==> src/rtl/uart_cmd_assembler.sv <==
// ---------------------------------------------------------------------------
// uart_cmd_assembler
//
// Turns the byte stream from the UART receiver into DAC commands:
//   0x2c + WORD_BYTES data bytes : write one word into the FIFO of channel c
//   0x3c                         : trigger the SPI sender(s)  (c=0xF -> all)
//   0x4c                         : flush the FIFO(s)          (c=0xF -> all)
// Every packet is answered with one ack/error byte through the UART
// transmitter handshake: 0xA0|c on success, 0xE1 unknown opcode, 0xE2 bad
// channel, 0xE3 FIFO full, 0xE4 inter-byte timeout.
//
// Ports
//   clk, reset        single clock, synchronous active-high reset
//   rx_dv, rx_byte    received byte strobe and data
//   fifo_full         per-DAC FIFO full flags
//   fifo_wr_en        one-hot one-cycle FIFO write strobe
//   fifo_wr_data      assembled word, held between writes
//   send_start        one-cycle trigger strobe toward the SPI senders
//   fifo_clear        one-cycle FIFO flush strobe
//   tx_busy           UART transmitter busy
//   tx_start, tx_data one-cycle transmit request and the ack/error byte
//   busy              high whenever the command FSM is not idle
//   err_pulse         one-cycle strobe on every error (incl. dropped bytes)
// ---------------------------------------------------------------------------
module uart_cmd_assembler #(
    parameter int DACN         = 2,
    parameter int WORD_BYTES   = 3,
    parameter int TIMEOUT_CLKS = 2600
) (
    input  logic                    clk,
    input  logic                    reset,
    input  logic                    rx_dv,
    input  logic [7:0]              rx_byte,
    input  logic [DACN-1:0]         fifo_full,
    output logic [DACN-1:0]         fifo_wr_en,
    output logic [8*WORD_BYTES-1:0] fifo_wr_data,
    output logic [DACN-1:0]         send_start,
    output logic [DACN-1:0]         fifo_clear,
    input  logic                    tx_busy,
    output logic                    tx_start,
    output logic [7:0]              tx_data,
    output logic                    busy,
    output logic                    err_pulse
);

    localparam int WW    = 8 * WORD_BYTES;
    localparam int CNT_W = (WORD_BYTES > 1) ? $clog2(WORD_BYTES) : 1;
    localparam int TMR_W = $clog2(TIMEOUT_CLKS + 1);

    localparam logic [CNT_W-1:0] LAST_CNT = CNT_W'(WORD_BYTES - 1);
    localparam logic [TMR_W-1:0] TMR_MAX  = TMR_W'(TIMEOUT_CLKS);
    localparam logic [4:0]       DACN_L   = 5'(DACN);

    localparam logic [3:0] OP_WRITE = 4'h2;
    localparam logic [3:0] OP_TRIG  = 4'h3;
    localparam logic [3:0] OP_CLEAR = 4'h4;

    typedef enum logic [1:0] {S_IDLE, S_DATA, S_COMMIT, S_ACK} state_t;

    state_t            state_q, state_d;
    logic [CNT_W-1:0]  cnt_q, cnt_d;
    logic [TMR_W-1:0]  timer_q, timer_d;
    logic [WW-1:0]     shift_q, shift_d;
    logic [3:0]        ch_q, ch_d;
    logic [7:0]        ack_q, ack_d;
    logic [WW-1:0]     wr_data_q, wr_data_d;
    logic [DACN-1:0]   wr_en_q, wr_en_d;
    logic [DACN-1:0]   send_q, send_d;
    logic [DACN-1:0]   clear_q, clear_d;
    logic              err_q, err_d;

    // Header decode, only meaningful while rx_dv is high in IDLE.
    logic [3:0]      hdr_op, hdr_ch;
    logic            hdr_ch_ok, hdr_ch_all;
    logic [DACN-1:0] hdr_mask, ch_mask;
    logic [WW-1:0]   word_next;

    assign hdr_op     = rx_byte[7:4];
    assign hdr_ch     = rx_byte[3:0];
    assign hdr_ch_ok  = {1'b0, hdr_ch} < DACN_L;
    assign hdr_ch_all = (hdr_ch == 4'hF);
    assign hdr_mask   = hdr_ch_all ? '1 : (DACN'(1) << hdr_ch);
    assign ch_mask    = DACN'(1) << ch_q;
    // MSB-first: earlier bytes move up as new bytes enter at the bottom.
    assign word_next  = (shift_q << 8) | WW'(rx_byte);

    always_comb begin
        // NOTE: every signal gets a default before the case so no path leaves
        // it unassigned, which would otherwise infer a latch.
        state_d   = state_q;
        cnt_d     = cnt_q;
        timer_d   = timer_q;
        shift_d   = shift_q;
        ch_d      = ch_q;
        ack_d     = ack_q;
        wr_data_d = wr_data_q;
        wr_en_d   = '0;
        send_d    = '0;
        clear_d   = '0;
        err_d     = 1'b0;

        unique case (state_q)
            S_IDLE: begin
                if (rx_dv) begin
                    state_d = S_ACK;
                    if (hdr_op == OP_WRITE) begin
                        if (hdr_ch_ok) begin
                            state_d = S_DATA;
                            ch_d    = hdr_ch;
                            cnt_d   = '0;
                            timer_d = '0;
                            shift_d = '0;
                        end else begin
                            ack_d = 8'hE2;
                            err_d = 1'b1;
                        end
                    end else if (hdr_op == OP_TRIG || hdr_op == OP_CLEAR) begin
                        if (hdr_ch_ok || hdr_ch_all) begin
                            if (hdr_op == OP_TRIG) send_d  = hdr_mask;
                            else                   clear_d = hdr_mask;
                            ack_d = 8'hA0 | {4'h0, hdr_ch};
                        end else begin
                            ack_d = 8'hE2;
                            err_d = 1'b1;
                        end
                    end else begin
                        ack_d = 8'hE1;
                        err_d = 1'b1;
                    end
                end
            end

            S_DATA: begin
                if (rx_dv) begin
                    shift_d = word_next;
                    timer_d = '0;
                    if (cnt_q == LAST_CNT) begin
                        // The write strobe is registered here so it lands in
                        // the single COMMIT cycle, one clock after the byte.
                        state_d = S_COMMIT;
                        cnt_d   = '0;
                        if ((fifo_full & ch_mask) == '0) begin
                            wr_en_d   = ch_mask;
                            wr_data_d = word_next;
                            ack_d     = 8'hA0 | {4'h0, ch_q};
                        end else begin
                            ack_d = 8'hE3;
                            err_d = 1'b1;
                        end
                    end else begin
                        cnt_d = cnt_q + 1'b1;
                    end
                end else if (timer_q == TMR_MAX) begin
                    // Partial word is dropped so the next packet starts clean.
                    state_d = S_ACK;
                    cnt_d   = '0;
                    timer_d = '0;
                    shift_d = '0;
                    ack_d   = 8'hE4;
                    err_d   = 1'b1;
                end else begin
                    timer_d = timer_q + 1'b1;
                end
            end

            S_COMMIT: begin
                err_d   = rx_dv;
                state_d = S_ACK;
            end

            S_ACK: begin
                err_d = rx_dv;
                if (!tx_busy) state_d = S_IDLE;
            end

            default: state_d = S_IDLE;
        endcase
    end

    always_ff @(posedge clk) begin
        // NOTE: state is updated with non-blocking assignments so every flop
        // samples the pre-edge value of the others, independent of order.
        if (reset) begin
            state_q   <= S_IDLE;
            cnt_q     <= '0;
            timer_q   <= '0;
            shift_q   <= '0;
            ch_q      <= '0;
            ack_q     <= '0;
            wr_data_q <= '0;
            wr_en_q   <= '0;
            send_q    <= '0;
            clear_q   <= '0;
            err_q     <= 1'b0;
        end else begin
            state_q   <= state_d;
            cnt_q     <= cnt_d;
            timer_q   <= timer_d;
            shift_q   <= shift_d;
            ch_q      <= ch_d;
            ack_q     <= ack_d;
            wr_data_q <= wr_data_d;
            wr_en_q   <= wr_en_d;
            send_q    <= send_d;
            clear_q   <= clear_d;
            err_q     <= err_d;
        end
    end

    assign fifo_wr_en   = wr_en_q;
    assign fifo_wr_data = wr_data_q;
    assign send_start   = send_q;
    assign fifo_clear   = clear_q;
    assign err_pulse    = err_q;
    assign tx_data      = ack_q;
    assign busy         = (state_q != S_IDLE);
    // Decoded from state so the request can fire on the ACK entry cycle.
    assign tx_start     = (state_q == S_ACK) && !tx_busy;

endmodule

==> config.mk <==
export PLATFORM = ihp-sg13g2
export DESIGN_NAME = uart_cmd_assembler
export DESIGN_NICKNAME = d
export VERILOG_FILES = /design/src/rtl/uart_cmd_assembler.sv
export SDC_FILE = /design/constraint.sdc
export NUM_CORES = 1
export LEC_CHECK = 0
export BUFFER_PORTS_ARGS = -buffer_cell sg13g2_buf_2
export CAP_MARGIN = 20
export CORE_MARGIN = 17
export CORE_UTILIZATION = 40
export DETAILED_ROUTE_END_ITERATION = 8
export PLACE_DENSITY_LB_ADDON = 0.3
export SETUP_SLACK_MARGIN = 0.15
export SYNTH_ARGS = -nofsm -noshare
export SYNTH_HDL_FRONTEND = slang
export SYNTH_SLANG_ARGS = --single-unit
==> constraint.sdc <==
create_clock -name clk -period 1.2 [get_ports clk]
set_clock_uncertainty 0.05 [all_clocks]
set_input_delay 0.12 -clock clk [delete_from_list [all_inputs] [get_ports clk]]
set_output_delay 0.12 -clock clk [all_outputs]
set_load 0.03 [all_outputs]
==> impl_metrics.xml, run 1 <==
<?xml version="1.0" encoding="UTF-8"?>
<metrics>
  <group name="logic_synthesis">
    <metric name="synth_cell_type_count" unit="">36</metric>
    <metric name="synthesis.instances" unit="">368</metric>
    <metric name="syn-cell-area" unit="um2">6280</metric>
    <metric name="synth-warning-count" unit="">1</metric>
    <metric name="seq_area_frac_synth" unit="">0.570</metric>
    <metric name="seq_cells_post_synth" unit="">73</metric>
    <metric name="syn_area_per_cell" unit="um2">17.1</metric>
  </group>
  <group name="detailed_routing">
    <metric name="wl_metal3" unit="um">5200</metric>
    <metric name="detail_route.wl_per_cell" unit="um">21.1</metric>
    <metric name="drt-pass1-iter-count" unit="">4</metric>
    <metric name="detail_route.vias_per_cell" unit="">5.18</metric>
    <metric name="drt-initial-drc-count" unit="">169</metric>
    <metric name="routed_wire_length" unit="um">12800</metric>
    <metric name="post-route-drc-count" unit="">0</metric>
    <metric name="highest-signal-layer" unit="">Metal5</metric>
    <metric name="vias" unit="">3137</metric>
    <metric name="antenna_violating_nets_post_route" unit="">0</metric>
    <metric name="drt-metal2-wl" unit="um">7000</metric>
    <metric name="metal4WireLength" unit="um">523</metric>
  </group>
  <group name="placed_design">
    <metric name="dp_hpwl" unit="um">9310</metric>
    <metric name="routabilityCongestion" unit="">0.494</metric>
    <metric name="port_buffers" unit="">53</metric>
    <metric name="detailed_place.area" unit="um2">7770</metric>
  </group>
  <group name="timing">
    <metric name="max_fanout_violation_count" unit="">1</metric>
    <metric name="period_minus_slack" unit="ps">1250</metric>
    <metric name="post-route-worst-setup-slack" unit="ps">-48.4</metric>
    <metric name="worst_hold_slack" unit="ps">28.4</metric>
    <metric name="final_hold_viol_count" unit="">0</metric>
    <metric name="tns" unit="ps">-523</metric>
    <metric name="final_min_period_over_clock_period" unit="">1.04</metric>
    <metric name="rsz0062_at_grt" unit="">yes</metric>
    <metric name="relSlewSlack" unit="">0.902</metric>
    <metric name="timing.final.max_slew_violations" unit="">0</metric>
    <metric name="max_freq" unit="GHz">0.801</metric>
    <metric name="setup_viol" unit="">25</metric>
    <metric name="timing_worst_slew_pin_value" unit="ps">246</metric>
  </group>
  <group name="floorplanning">
    <metric name="tap_cells" unit="">0</metric>
    <metric name="placementRows" unit="">32</metric>
    <metric name="die_width" unit="um">159</metric>
    <metric name="io_pins" unit="">55</metric>
    <metric name="design.die.area" unit="um2">25400</metric>
    <metric name="initial_core_util" unit="">0.416</metric>
    <metric name="core_area" unit="um2">15100</metric>
    <metric name="fp.dieH" unit="um">159</metric>
  </group>
  <group name="setup_path">
    <metric name="worst_ep_arrival_time" unit="ps">1420</metric>
    <metric name="crit_type" unit="">register to register</metric>
    <metric name="timing.critical_path.fanout_max" unit="">8</metric>
    <metric name="cp_data_required_time" unit="ps">1370</metric>
    <metric name="critical_path.startpoint_type" unit="">register</metric>
    <metric name="end_kind" unit="">register</metric>
  </group>
  <group name="clock_tree">
    <metric name="tritoncts_num_sinks" unit="">73</metric>
    <metric name="h-tree-depth" unit="">4</metric>
    <metric name="tritoncts" unit="">built</metric>
    <metric name="clk-insertion-delay-late" unit="ps">340</metric>
    <metric name="root_buffer" unit="">buf_4</metric>
    <metric name="number_of_clock_buffers_inserted_by_tritoncts" unit="">17</metric>
    <metric name="clockBufferDepth" unit="">2</metric>
    <metric name="clkSlewWorstSetupHoldPaths" unit="ps">40</metric>
  </group>
  <group name="final_layout">
    <metric name="n_antenna_cell" unit="">0</metric>
    <metric name="multi_input_area" unit="um2">2710</metric>
    <metric name="layout_common_cells" unit="">tiehi (73), buf_1 (70), buf_2 (68)</metric>
    <metric name="final_net_count" unit="">607</metric>
    <metric name="layout.filler_cells" unit="">787</metric>
    <metric name="most_common_library_cell_in_the_layout_ignoring_fill_and_taps" unit="">tiehi</metric>
    <metric name="layout-drive-gt1-share" unit="">0.353</metric>
    <metric name="layout-area-overhead-vs-synth" unit="%">47.1</metric>
    <metric name="finish.instance_area" unit="um2">9240</metric>
    <metric name="seqCellArea" unit="um2">3590</metric>
  </group>
  <group name="grt">
    <metric name="gr-usage-all-layers" unit="">0.0683</metric>
    <metric name="antenna_found_initial" unit="">0</metric>
    <metric name="grt_pass1_wl" unit="um">19800</metric>
    <metric name="gr-total-overflow" unit="">0</metric>
    <metric name="grt_start_max_net_pins" unit="">17</metric>
    <metric name="number_of_global_route_vias_before_repair" unit="">3131</metric>
  </group>
  <group name="power">
    <metric name="power_density_cells" unit="nW/um2">609</metric>
    <metric name="totalPowerFinal" unit="W">0.00563</metric>
    <metric name="power.switching_fraction" unit="">0.172</metric>
    <metric name="static-leakage-power" unit="nW">429</metric>
    <metric name="clock_power_share" unit="">0.318</metric>
    <metric name="power.sequential.fraction" unit="">0.600</metric>
    <metric name="power.switching" unit="W">0.000969</metric>
    <metric name="ir_drop" unit="V">0.00962</metric>
    <metric name="power.share.combinational" unit="">0.082</metric>
    <metric name="power_report.internal_total" unit="W">0.00466</metric>
  </group>
  <group name="flow_run">
    <metric name="cap_viol_max_count" unit="">0</metric>
  </group>
  <group name="min_path">
    <metric name="worst_min_delay_path_category" unit="">input port to register</metric>
  </group>
  <group name="status">
    <metric name="status" unit="">complete, but fails checks</metric>
    <metric name="violations" unit="">fanout limit, setup timing</metric>
  </group>
</metrics>
## critical path, cell delays in order (launching register included)
cell,delay [ps]
dfrbpq_2,190
nor2b_2,100
nand4_1,110
buf_2,110
o21ai_1,150
a21oi_2,150
buf_8,120
a22oi_1,110
inv_1,50
## state kept, by name, indices dropped and copies added (netlist names)
register	cells
state_q	2
send_start	2
fifo_wr_en	2
timer_q	12
fifo_wr_data	24
ch_q	4
shift_q	16
cnt_q	2
err_pulse	1
tx_data	6
fifo_clear	2
## per-layer routing
| metal | up-vias | GRT usage |
|---|---|---|
| Metal1 | 1695 | - |
| Metal5 | - | 0 |
| Metal4 | 4 | 0.000535 |
| Metal2 | 1361 | 0.177 |
| Metal3 | 77 | 0.105 |
## power groups by stage
stage | Sequential, W | Combinational (W) | Clock (W)
after floorplan | 0.00342 | 0.000226 | 0
after global placement | 0.00340 | 0.000347 | 0
after global routing | 0.00338 | 0.000506 | 0.00196
after CTS | 0.00337 | 0.000408 | 0.00184
after detailed placement | 0.00340 | 0.000351 | 0
final | 0.00338 | 0.000461 | 0.00179
## stage by stage
step	worst slack, ps	utilization	std cells
CTS	-21.6	0.585	600
finish	-48.4	0.612	606
detailed placement	-142	0.514	549
global route	-172	0.612	606
global placement	-86.8	0.514	549
floorplan	15.4	-	440
## worst paths after layout
check	slack, ps	depth (start not counted)	endpoint	startpoint
worst max-delay path	-50	8	shift_q[9]	timer_q[3]
worst min register to register	240	2	fifo_wr_data[3]	fifo_wr_data[3]
worst max register to register	-50	8	shift_q[9]	timer_q[3]
worst min-delay path	30	3	fifo_clear[0]	rx_byte[4]
## cell type report
class,instances,share of cell area
flip-flops and latches,73,0.389
multi-input cells,249,0.293
repair buffers,154,0.191
tie cells,74,0.0582
clock buffers,25,0.0487
inverters,24,0.0159
clock inverters,7,0.00413
## logic make-up (layout without fill, tap and decap cells)
family,Yosys count,after routing,synth area share
and+or+nand+nor,163,163,0.222
AOI/OAI and AO/OA,73,73,0.116
DFF,73,73,0.570
buffers and inverters,44,210,0.0569
xor gates and xnor gates,8,8,0.0185
muxes,5,5,0.0144
other,2,74,0.00231
## cell usage after synthesis, drive strengths merged
master	number	area, um2
nor2b	13	125
and3	5	63.5
nand2	66	479
dfrbpq	73	3580
nand3	9	81.6
nand3b	2	25.4
or4	1	14.5
a22oi	23	250
buf	20	225
mux2	5	90.7
and2	9	81.6
or3	1	12.7
or2	1	9.07
a21o	4	50.8
nor3	8	79.8
nor2	30	221
tielo	1	7.26
inv	24	132
nand4	7	76.2
o21ai	12	109
nand2b	3	27.2
tiehi	1	7.26
xor2	5	72.6
nor4	5	54.4
a21oi	34	319
and4	3	43.5
xnor2	3	43.5
## timing repair
item / 4_1_cts / 5_1_grt
hold buffers: 1 / 1
pin swaps: 28 / 31
setup endpoints to repair: 65 / 67
hold endpoints to repair: 2 / 1
resized for setup: 70 / 58
setup buffers: 18 / 5
No activity file was read; power rests on OpenSTA's default activity.
==> inputs of run 2 (changes only) <==
--- a/config.mk
+++ b/config.mk
@@ -7,10 +7,12 @@
 export LEC_CHECK = 0
 export BUFFER_PORTS_ARGS = -buffer_cell sg13g2_buf_2
 export CAP_MARGIN = 20
+export CELL_PAD_IN_SITES_DETAIL_PLACEMENT = 2
+export CELL_PAD_IN_SITES_GLOBAL_PLACEMENT = 2
 export CORE_MARGIN = 17
-export CORE_UTILIZATION = 40
+export CORE_UTILIZATION = 34
 export DETAILED_ROUTE_END_ITERATION = 8
-export PLACE_DENSITY_LB_ADDON = 0.3
+export PLACE_DENSITY = 0.77
 export SETUP_SLACK_MARGIN = 0.15
 export SYNTH_ARGS = -nofsm -noshare
 export SYNTH_HDL_FRONTEND = slang
==> run 2 against run 1 <==
  * Maximum frequency is 16% lower
  * The run still ends with fanout limit, setup timing unresolved
  * Clock-buffer cell count stayed put
  * Global-route usage is 1.5 points higher
  * Critical path depth increased by 3
  * First-iteration DRC count up 42%
  * Non-clock buffer count increased by 24
  * Wire length rose by 68%
  * Clock power is 6% higher
  * Sequential cell count did not move
  * Total power is 4.6% higher
  * Worst hold slack got worse by 0.89 ps
==> impl_metrics.xml, run 2 (same netlist as run 1, synthesis figures left out) <==
<?xml version="1.0" encoding="UTF-8"?>
<metrics>
  <group name="status">
    <metric name="status" unit="">complete, but fails checks</metric>
    <metric name="violations" unit="">fanout limit, setup timing</metric>
  </group>
  <group name="timing">
    <metric name="relSlewSlack" unit="">0.887</metric>
    <metric name="max_freq" unit="GHz">0.670</metric>
    <metric name="timing_worst_slew_pin_value" unit="ps">283</metric>
    <metric name="setup_viol" unit="">60</metric>
    <metric name="rsz0062_at_grt" unit="">yes</metric>
    <metric name="timing.final.max_slew_violations" unit="">0</metric>
    <metric name="period_minus_slack" unit="ps">1490</metric>
    <metric name="final_min_period_over_clock_period" unit="">1.24</metric>
    <metric name="worst_hold_slack" unit="ps">27.5</metric>
    <metric name="max_fanout_violation_count" unit="">1</metric>
    <metric name="post-route-worst-setup-slack" unit="ps">-293</metric>
    <metric name="final_hold_viol_count" unit="">0</metric>
  </group>
  <group name="final_layout">
    <metric name="most_common_library_cell_in_the_layout_ignoring_fill_and_taps" unit="">buf_1</metric>
    <metric name="layout-area-overhead-vs-synth" unit="%">53.0</metric>
    <metric name="final_net_count" unit="">631</metric>
    <metric name="n_antenna_cell" unit="">0</metric>
    <metric name="layout-drive-gt1-share" unit="">0.362</metric>
    <metric name="flip_flop_count_of_the_largest_register_after_layout" unit="">24</metric>
    <metric name="layout_common_cells" unit="">buf_1 (85), tiehi (73), buf_2 (67)</metric>
    <metric name="finalNonFillerCells" unit="">630</metric>
  </group>
  <group name="clock_tree">
    <metric name="h-tree-depth" unit="">4</metric>
    <metric name="clk-insertion-delay-late" unit="ps">350</metric>
    <metric name="number_of_clock_buffers_inserted_by_tritoncts" unit="">17</metric>
    <metric name="tritoncts_num_sinks" unit="">73</metric>
    <metric name="tritoncts" unit="">built</metric>
    <metric name="clockBufferDepth" unit="">2</metric>
    <metric name="root_buffer" unit="">buf_4</metric>
    <metric name="clkSlewWorstSetupHoldPaths" unit="ps">40</metric>
  </group>
  <group name="grt">
    <metric name="grt_start_max_net_pins" unit="">17</metric>
    <metric name="globalRoute.busiestLayer" unit="">Metal2</metric>
    <metric name="grt_pass1_wl" unit="um">27000</metric>
    <metric name="grtUsagemetal4" unit="">0</metric>
    <metric name="gr-usage-metal3" unit="">0.116</metric>
    <metric name="gr-usage-all-layers" unit="">0.0838</metric>
    <metric name="gr-total-overflow" unit="">0</metric>
    <metric name="antenna_found_initial" unit="">0</metric>
    <metric name="gr-usage-metal2" unit="">0.233</metric>
    <metric name="number_of_global_route_vias_before_repair" unit="">3752</metric>
  </group>
  <group name="setup_path">
    <metric name="critical-path-slowest-cell" unit="">dfrbpq_1</metric>
    <metric name="cp_data_required_time" unit="ps">1370</metric>
    <metric name="cpPeakStageDelay" unit="ps">190</metric>
    <metric name="worst_ep_arrival_time" unit="ps">1660</metric>
    <metric name="crit_path_cell_trace" unit="">nor2b_1 -&gt; nand4_1 -&gt; buf_1 -&gt; o21ai_1 -&gt; buf_2 -&gt; buf_2 -&gt; buf_8 -&gt; buf_8 -&gt; o21ai_1 -&gt; a21oi_1 -&gt; nor2_1</metric>
    <metric name="crit_type" unit="">register to register</metric>
    <metric name="crit_buf_inv" unit="">5</metric>
    <metric name="critical_path.startpoint_type" unit="">register</metric>
    <metric name="end_kind" unit="">register</metric>
    <metric name="cp_top_family" unit="">buffers and inverters</metric>
    <metric name="timing.critical_path.fanout_max" unit="">3</metric>
  </group>
  <group name="detailed_routing">
    <metric name="vias" unit="">3734</metric>
    <metric name="antenna_violating_nets_post_route" unit="">0</metric>
    <metric name="detail_route.vias_per_cell" unit="">5.93</metric>
    <metric name="detail_route.wl_per_cell" unit="um">34.1</metric>
    <metric name="drt-initial-drc-count" unit="">240</metric>
    <metric name="post-route-drc-count" unit="">0</metric>
    <metric name="routed_wire_length" unit="um">21500</metric>
    <metric name="drt-pass1-iter-count" unit="">4</metric>
  </group>
  <group name="placed_design">
    <metric name="routabilityCongestion" unit="">0.470</metric>
    <metric name="dp.cells" unit="">556</metric>
    <metric name="port_buffers" unit="">53</metric>
    <metric name="dp_hpwl" unit="um">11500</metric>
  </group>
  <group name="floorplanning">
    <metric name="die_width" unit="um">170</metric>
    <metric name="io_pins" unit="">55</metric>
    <metric name="core_area" unit="um2">17900</metric>
    <metric name="design.die.area" unit="um2">28900</metric>
    <metric name="initial_core_util" unit="">0.351</metric>
    <metric name="fp.dieH" unit="um">170</metric>
    <metric name="tap_cells" unit="">0</metric>
    <metric name="placementRows" unit="">35</metric>
  </group>
  <group name="power">
    <metric name="static-leakage-power" unit="nW">572</metric>
    <metric name="ir_drop" unit="V">0.0132</metric>
    <metric name="power_density_cells" unit="nW/um2">612</metric>
  </group>
  <group name="flow_run">
    <metric name="cap_viol_max_count" unit="">0</metric>
  </group>
  <group name="min_path">
    <metric name="worst_min_delay_path_category" unit="">input port to register</metric>
  </group>
</metrics>
run 2: cell count changes in the layout (fill, tap and decap cells not counted), moves of 3 or more:
cell and delta:
buf_8 +9, buf_1 +15, nand2_2 -8, nand2_1 +8
nor4_1 -3, nor4_2 +3
run 2: routing by layer:
layer | wire length (um) | share of wire
Metal5 | 33 | 0.0015
Metal4 | 1140 | 0.053
Metal3 | 7800 | 0.36
Metal2 | 12500 | 0.58
run 2: power by group:
group	total [W]	internal [W]	switching [W]
Sequential	0.00338	0.00335	0.0000291
Combinational	0.000606	0.000265	0.000341
Clock	0.00190	0.00110	0.000800
Total	0.00588	0.00471	0.00117
run 2: worst paths after layout:
kind                   start         endpoint  slack [ps]  depth (start not counted)
max              timer_q[11]       timer_q[3]        -290                         11
min               rx_byte[4]    fifo_clear[1]          30                          3
max reg2reg      timer_q[11]       timer_q[3]        -290                         11
min reg2reg  fifo_wr_data[5]  fifo_wr_data[5]         240                          2
run 2: cell type report:
class | count | area [um2]
fill | 1123 | 8300
sequential | 73 | 3590
multi-input combinational | 249 | 2760
timing repair buffer | 178 | 2090
tie | 74 | 537
clock buffer | 25 | 450
inverter | 24 | 151
clock inverter | 7 | 38.1
run 2: per-stage QoR:
| step | instance area, um2 | worst slack (ps) | total power [W] | utilization | TNS [ps] |
|---|---|---|---|---|---|
| after floorplan | 6980 | 15.4 | 0.00364 | - | 0 |
| final | 9610 | -293 | 0.00588 | 0.537 | -7480 |
| after global placement | 7840 | -72.0 | 0.00377 | 0.438 | -1700 |
| after CTS | 9050 | -120 | 0.00572 | 0.505 | -2460 |
| after global routing | 9610 | -326 | 0.00607 | 0.537 | -10180 |
| after detailed placement | 7840 | -149 | 0.00378 | 0.438 | -3630 |
run 2: tightest hold or removal path: stages:
cell    delay (ps)
buf_2           70
buf_2          130
nor4_2          60
run 2: timing repair:
item                       4_1_cts  5_1_grt
hold buffers                     2        0
pin swaps                       26       39
hold endpoints to repair         2        0
gates resized for setup         85       59
setup endpoints to repair       68       69
setup buffers                   16       24
==> inputs of run 3 (changes only) <==
--- a/config.mk
+++ b/config.mk
@@ -12,6 +12,7 @@
 export CORE_MARGIN = 17
 export CORE_UTILIZATION = 34
 export DETAILED_ROUTE_END_ITERATION = 8
+export GPL_TIMING_DRIVEN = 0
 export PLACE_DENSITY = 0.77
 export SETUP_SLACK_MARGIN = 0.15
 export SYNTH_ARGS = -nofsm -noshare
==> run 3 against run 2 <==
  * The run still ends with fanout limit, setup timing unresolved
  * Highest routed layer is now Metal4
  * Maximum frequency is 2.1% lower
  * Clock power hardly changed
  * Register-to-register slack worse by 30 ps
  * Worst hold slack worse by 4.8 ps
  * Die area stayed put
  * Sequential power hardly changed
  * Cell count is 1.4% lower
  * Total power is 3.2% higher
  * Utilization is 2.3 points higher
==> impl_metrics.xml, run 3 (same netlist as run 1, synthesis figures left out) <==
<?xml version="1.0" encoding="UTF-8"?>
<metrics>
  <group name="status">
    <metric name="violations" unit="">fanout limit, setup timing</metric>
    <metric name="status" unit="">complete, but fails checks</metric>
  </group>
  <group name="clock_tree">
    <metric name="root_buffer" unit="">buf_4</metric>
    <metric name="clk-insertion-delay-late" unit="ps">350</metric>
    <metric name="number_of_clock_buffers_inserted_by_tritoncts" unit="">17</metric>
    <metric name="tritoncts" unit="">built</metric>
    <metric name="tritoncts_num_sinks" unit="">73</metric>
    <metric name="clockBufferDepth" unit="">2</metric>
    <metric name="h-tree-depth" unit="">4</metric>
    <metric name="clkSlewWorstSetupHoldPaths" unit="ps">40</metric>
  </group>
  <group name="timing">
    <metric name="final_hold_viol_count" unit="">0</metric>
    <metric name="timing.final.max_slew_violations" unit="">0</metric>
    <metric name="max_freq" unit="GHz">0.656</metric>
    <metric name="post-route-worst-setup-slack" unit="ps">-325</metric>
    <metric name="rsz0062_at_grt" unit="">yes</metric>
    <metric name="setup_viol" unit="">65</metric>
    <metric name="timing_worst_slew_pin_value" unit="ps">372</metric>
    <metric name="final_min_period_over_clock_period" unit="">1.27</metric>
    <metric name="period_minus_slack" unit="ps">1530</metric>
    <metric name="max_fanout_violation_count" unit="">1</metric>
    <metric name="relSlewSlack" unit="">0.851</metric>
  </group>
  <group name="setup_path">
    <metric name="crit_type" unit="">register to register</metric>
    <metric name="worst_ep_arrival_time" unit="ps">1690</metric>
    <metric name="cp_top_family" unit="">compound AO/OA/AOI/OAI gates</metric>
    <metric name="crit_buf_inv" unit="">4</metric>
    <metric name="critical-path-slowest-cell" unit="">nand4_1</metric>
    <metric name="timing.critical_path.fanout_max" unit="">8</metric>
    <metric name="end_kind" unit="">register</metric>
    <metric name="cp_data_required_time" unit="ps">1370</metric>
    <metric name="crit_path_cell_trace" unit="">nor2b_2 -&gt; nand4_1 -&gt; buf_1 -&gt; o21ai_1 -&gt; a21oi_2 -&gt; buf_8 -&gt; buf_16 -&gt; a22oi_1 -&gt; inv_1</metric>
    <metric name="cpPeakStageDelay" unit="ps">210</metric>
    <metric name="critical_path.startpoint_type" unit="">register</metric>
  </group>
  <group name="detailed_routing">
    <metric name="detail_route.vias_per_cell" unit="">6.03</metric>
    <metric name="drt-metal2-wl" unit="um">13000</metric>
    <metric name="drt-pass1-iter-count" unit="">4</metric>
    <metric name="detail_route.wl_per_cell" unit="um">37.6</metric>
    <metric name="post-route-drc-count" unit="">0</metric>
    <metric name="metal4WireLength" unit="um">1090</metric>
    <metric name="routed_wire_length" unit="um">23300</metric>
    <metric name="drt-initial-drc-count" unit="">271</metric>
    <metric name="vias" unit="">3745</metric>
    <metric name="wl_metal3" unit="um">9260</metric>
    <metric name="antenna_violating_nets_post_route" unit="">0</metric>
  </group>
  <group name="floorplanning">
    <metric name="io_pins" unit="">55</metric>
    <metric name="initial_core_util" unit="">0.351</metric>
    <metric name="die_width" unit="um">170</metric>
    <metric name="placementRows" unit="">35</metric>
    <metric name="core_area" unit="um2">17900</metric>
    <metric name="design.die.area" unit="um2">28900</metric>
    <metric name="tap_cells" unit="">0</metric>
    <metric name="fp.dieH" unit="um">170</metric>
  </group>
  <group name="power">
    <metric name="ir_drop" unit="V">0.0153</metric>
    <metric name="power_density_cells" unit="nW/um2">606</metric>
    <metric name="static-leakage-power" unit="nW">566</metric>
  </group>
  <group name="min_path">
    <metric name="worst_min_delay_path_category" unit="">input port to register</metric>
  </group>
  <group name="final_layout">
    <metric name="layout-drive-gt1-share" unit="">0.403</metric>
    <metric name="flip_flop_count_of_the_largest_register_after_layout" unit="">24</metric>
    <metric name="layout_common_cells" unit="">tiehi (73), buf_2 (68), dfrbpq_1 (63)</metric>
    <metric name="layout-area-overhead-vs-synth" unit="%">59.6</metric>
    <metric name="n_antenna_cell" unit="">0</metric>
    <metric name="final_standard_cell_utilization_of_the_core" unit="">0.560</metric>
    <metric name="most_common_library_cell_in_the_layout_ignoring_fill_and_taps" unit="">tiehi</metric>
    <metric name="final_net_count" unit="">623</metric>
    <metric name="finish.instance_area" unit="um2">10000</metric>
  </group>
  <group name="grt">
    <metric name="gr-usage-all-layers" unit="">0.0929</metric>
    <metric name="grt_start_max_net_pins" unit="">17</metric>
    <metric name="number_of_global_route_vias_before_repair" unit="">3823</metric>
    <metric name="grt_pass1_wl" unit="um">29300</metric>
    <metric name="antenna_found_initial" unit="">0</metric>
    <metric name="gr-total-overflow" unit="">0</metric>
  </group>
  <group name="placed_design">
    <metric name="port_buffers" unit="">53</metric>
    <metric name="routabilityCongestion" unit="">0.461</metric>
    <metric name="detailed_place.area" unit="um2">7570</metric>
    <metric name="dp_hpwl" unit="um">11200</metric>
  </group>
  <group name="flow_run">
    <metric name="cap_viol_max_count" unit="">0</metric>
  </group>
</metrics>
==> run 3: cell count changes in the layout (fill, tap and decap cells not counted), moves of 4 or more <==
cell / previous run / this run
nor2_1: 24 / 16
buf_1: 85 / 56
dlygate4sd3_1: 2 / 9
nor2_2: 6 / 14
buf_8: 39 / 43
buf_16: 7 / 15
==> run 3: worst register-to-register path, delay by kind of cell (launching register included) <==
kind | cells | stage delay [ps]
compound gates | 3 | 440
flops | 1 | 190
buf+inv | 4 | 400
simple gates | 2 | 320
==> run 3: metal layers <==
layer,vias to the layer above,part of all wire,global-route usage
Metal2,1884,0.56,0.241
Metal1,1721,-,-
Metal3,140,0.40,0.140
Metal4,0,0.047,0.00316
Metal5,-,0,0
==> run 3: through the flow <==
stage | setup TNS [ps] | power [W] | setup slack [ps] | hold slack, ps | cells
4_1_cts | -1990 | 0.00579 | -136 | 0.234 | 596
5_1_grt | -17330 | 0.00624 | -410 | 19.7 | 621
3_3_place_gp | -5910 | 0.00376 | -225 | 236 | 493
2_1_floorplan | 0 | 0.00364 | 15.4 | 130 | 440
3_5_place_dp | -23450 | 0.00378 | -604 | 241 | 508
6_report | -13100 | 0.00607 | -325 | 22.7 | 621
==> run 3: path summary, 6_finish.rpt <==
path	from	endpoint	slack [ps]	depth (start not counted)
min	rx_byte[7]	send_start[0]	20	4
max reg2reg	timer_q[9]	shift_q[1]	-330	9
max	timer_q[9]	shift_q[1]	-330	9
min reg2reg	fifo_wr_data[5]	fifo_wr_data[5]	250	2
==> run 3: repair_timing <==
item	4_1_cts	5_1_grt
hold buffers	9	0
endpoints found under the setup margin	69	74
pin swaps	42	30
resized for setup	125	63
hold endpoints to repair	22	0
setup buffers	48	25
==> run 3: final cells by class <==
| cell class | count | area (um2) |
|---|---|---|
| clock buffer | 24 | 443 |
| clock inverter | 7 | 38.1 |
| inverter | 24 | 151 |
| timing repair buffer | 150 | 2050 |
| fill | 1066 | 7890 |
| buffer | 20 | 417 |
| sequential | 73 | 3590 |
| multi-input combinational | 249 | 2790 |
| tie | 74 | 537 |
==> run 3: power by group <==
part / switching (W) / internal [W]
Sequential: 0.0000291 / 0.00335
Combinational: 0.000390 / 0.000386
Clock: 0.000828 / 0.00109
Total: 0.00125 / 0.00482
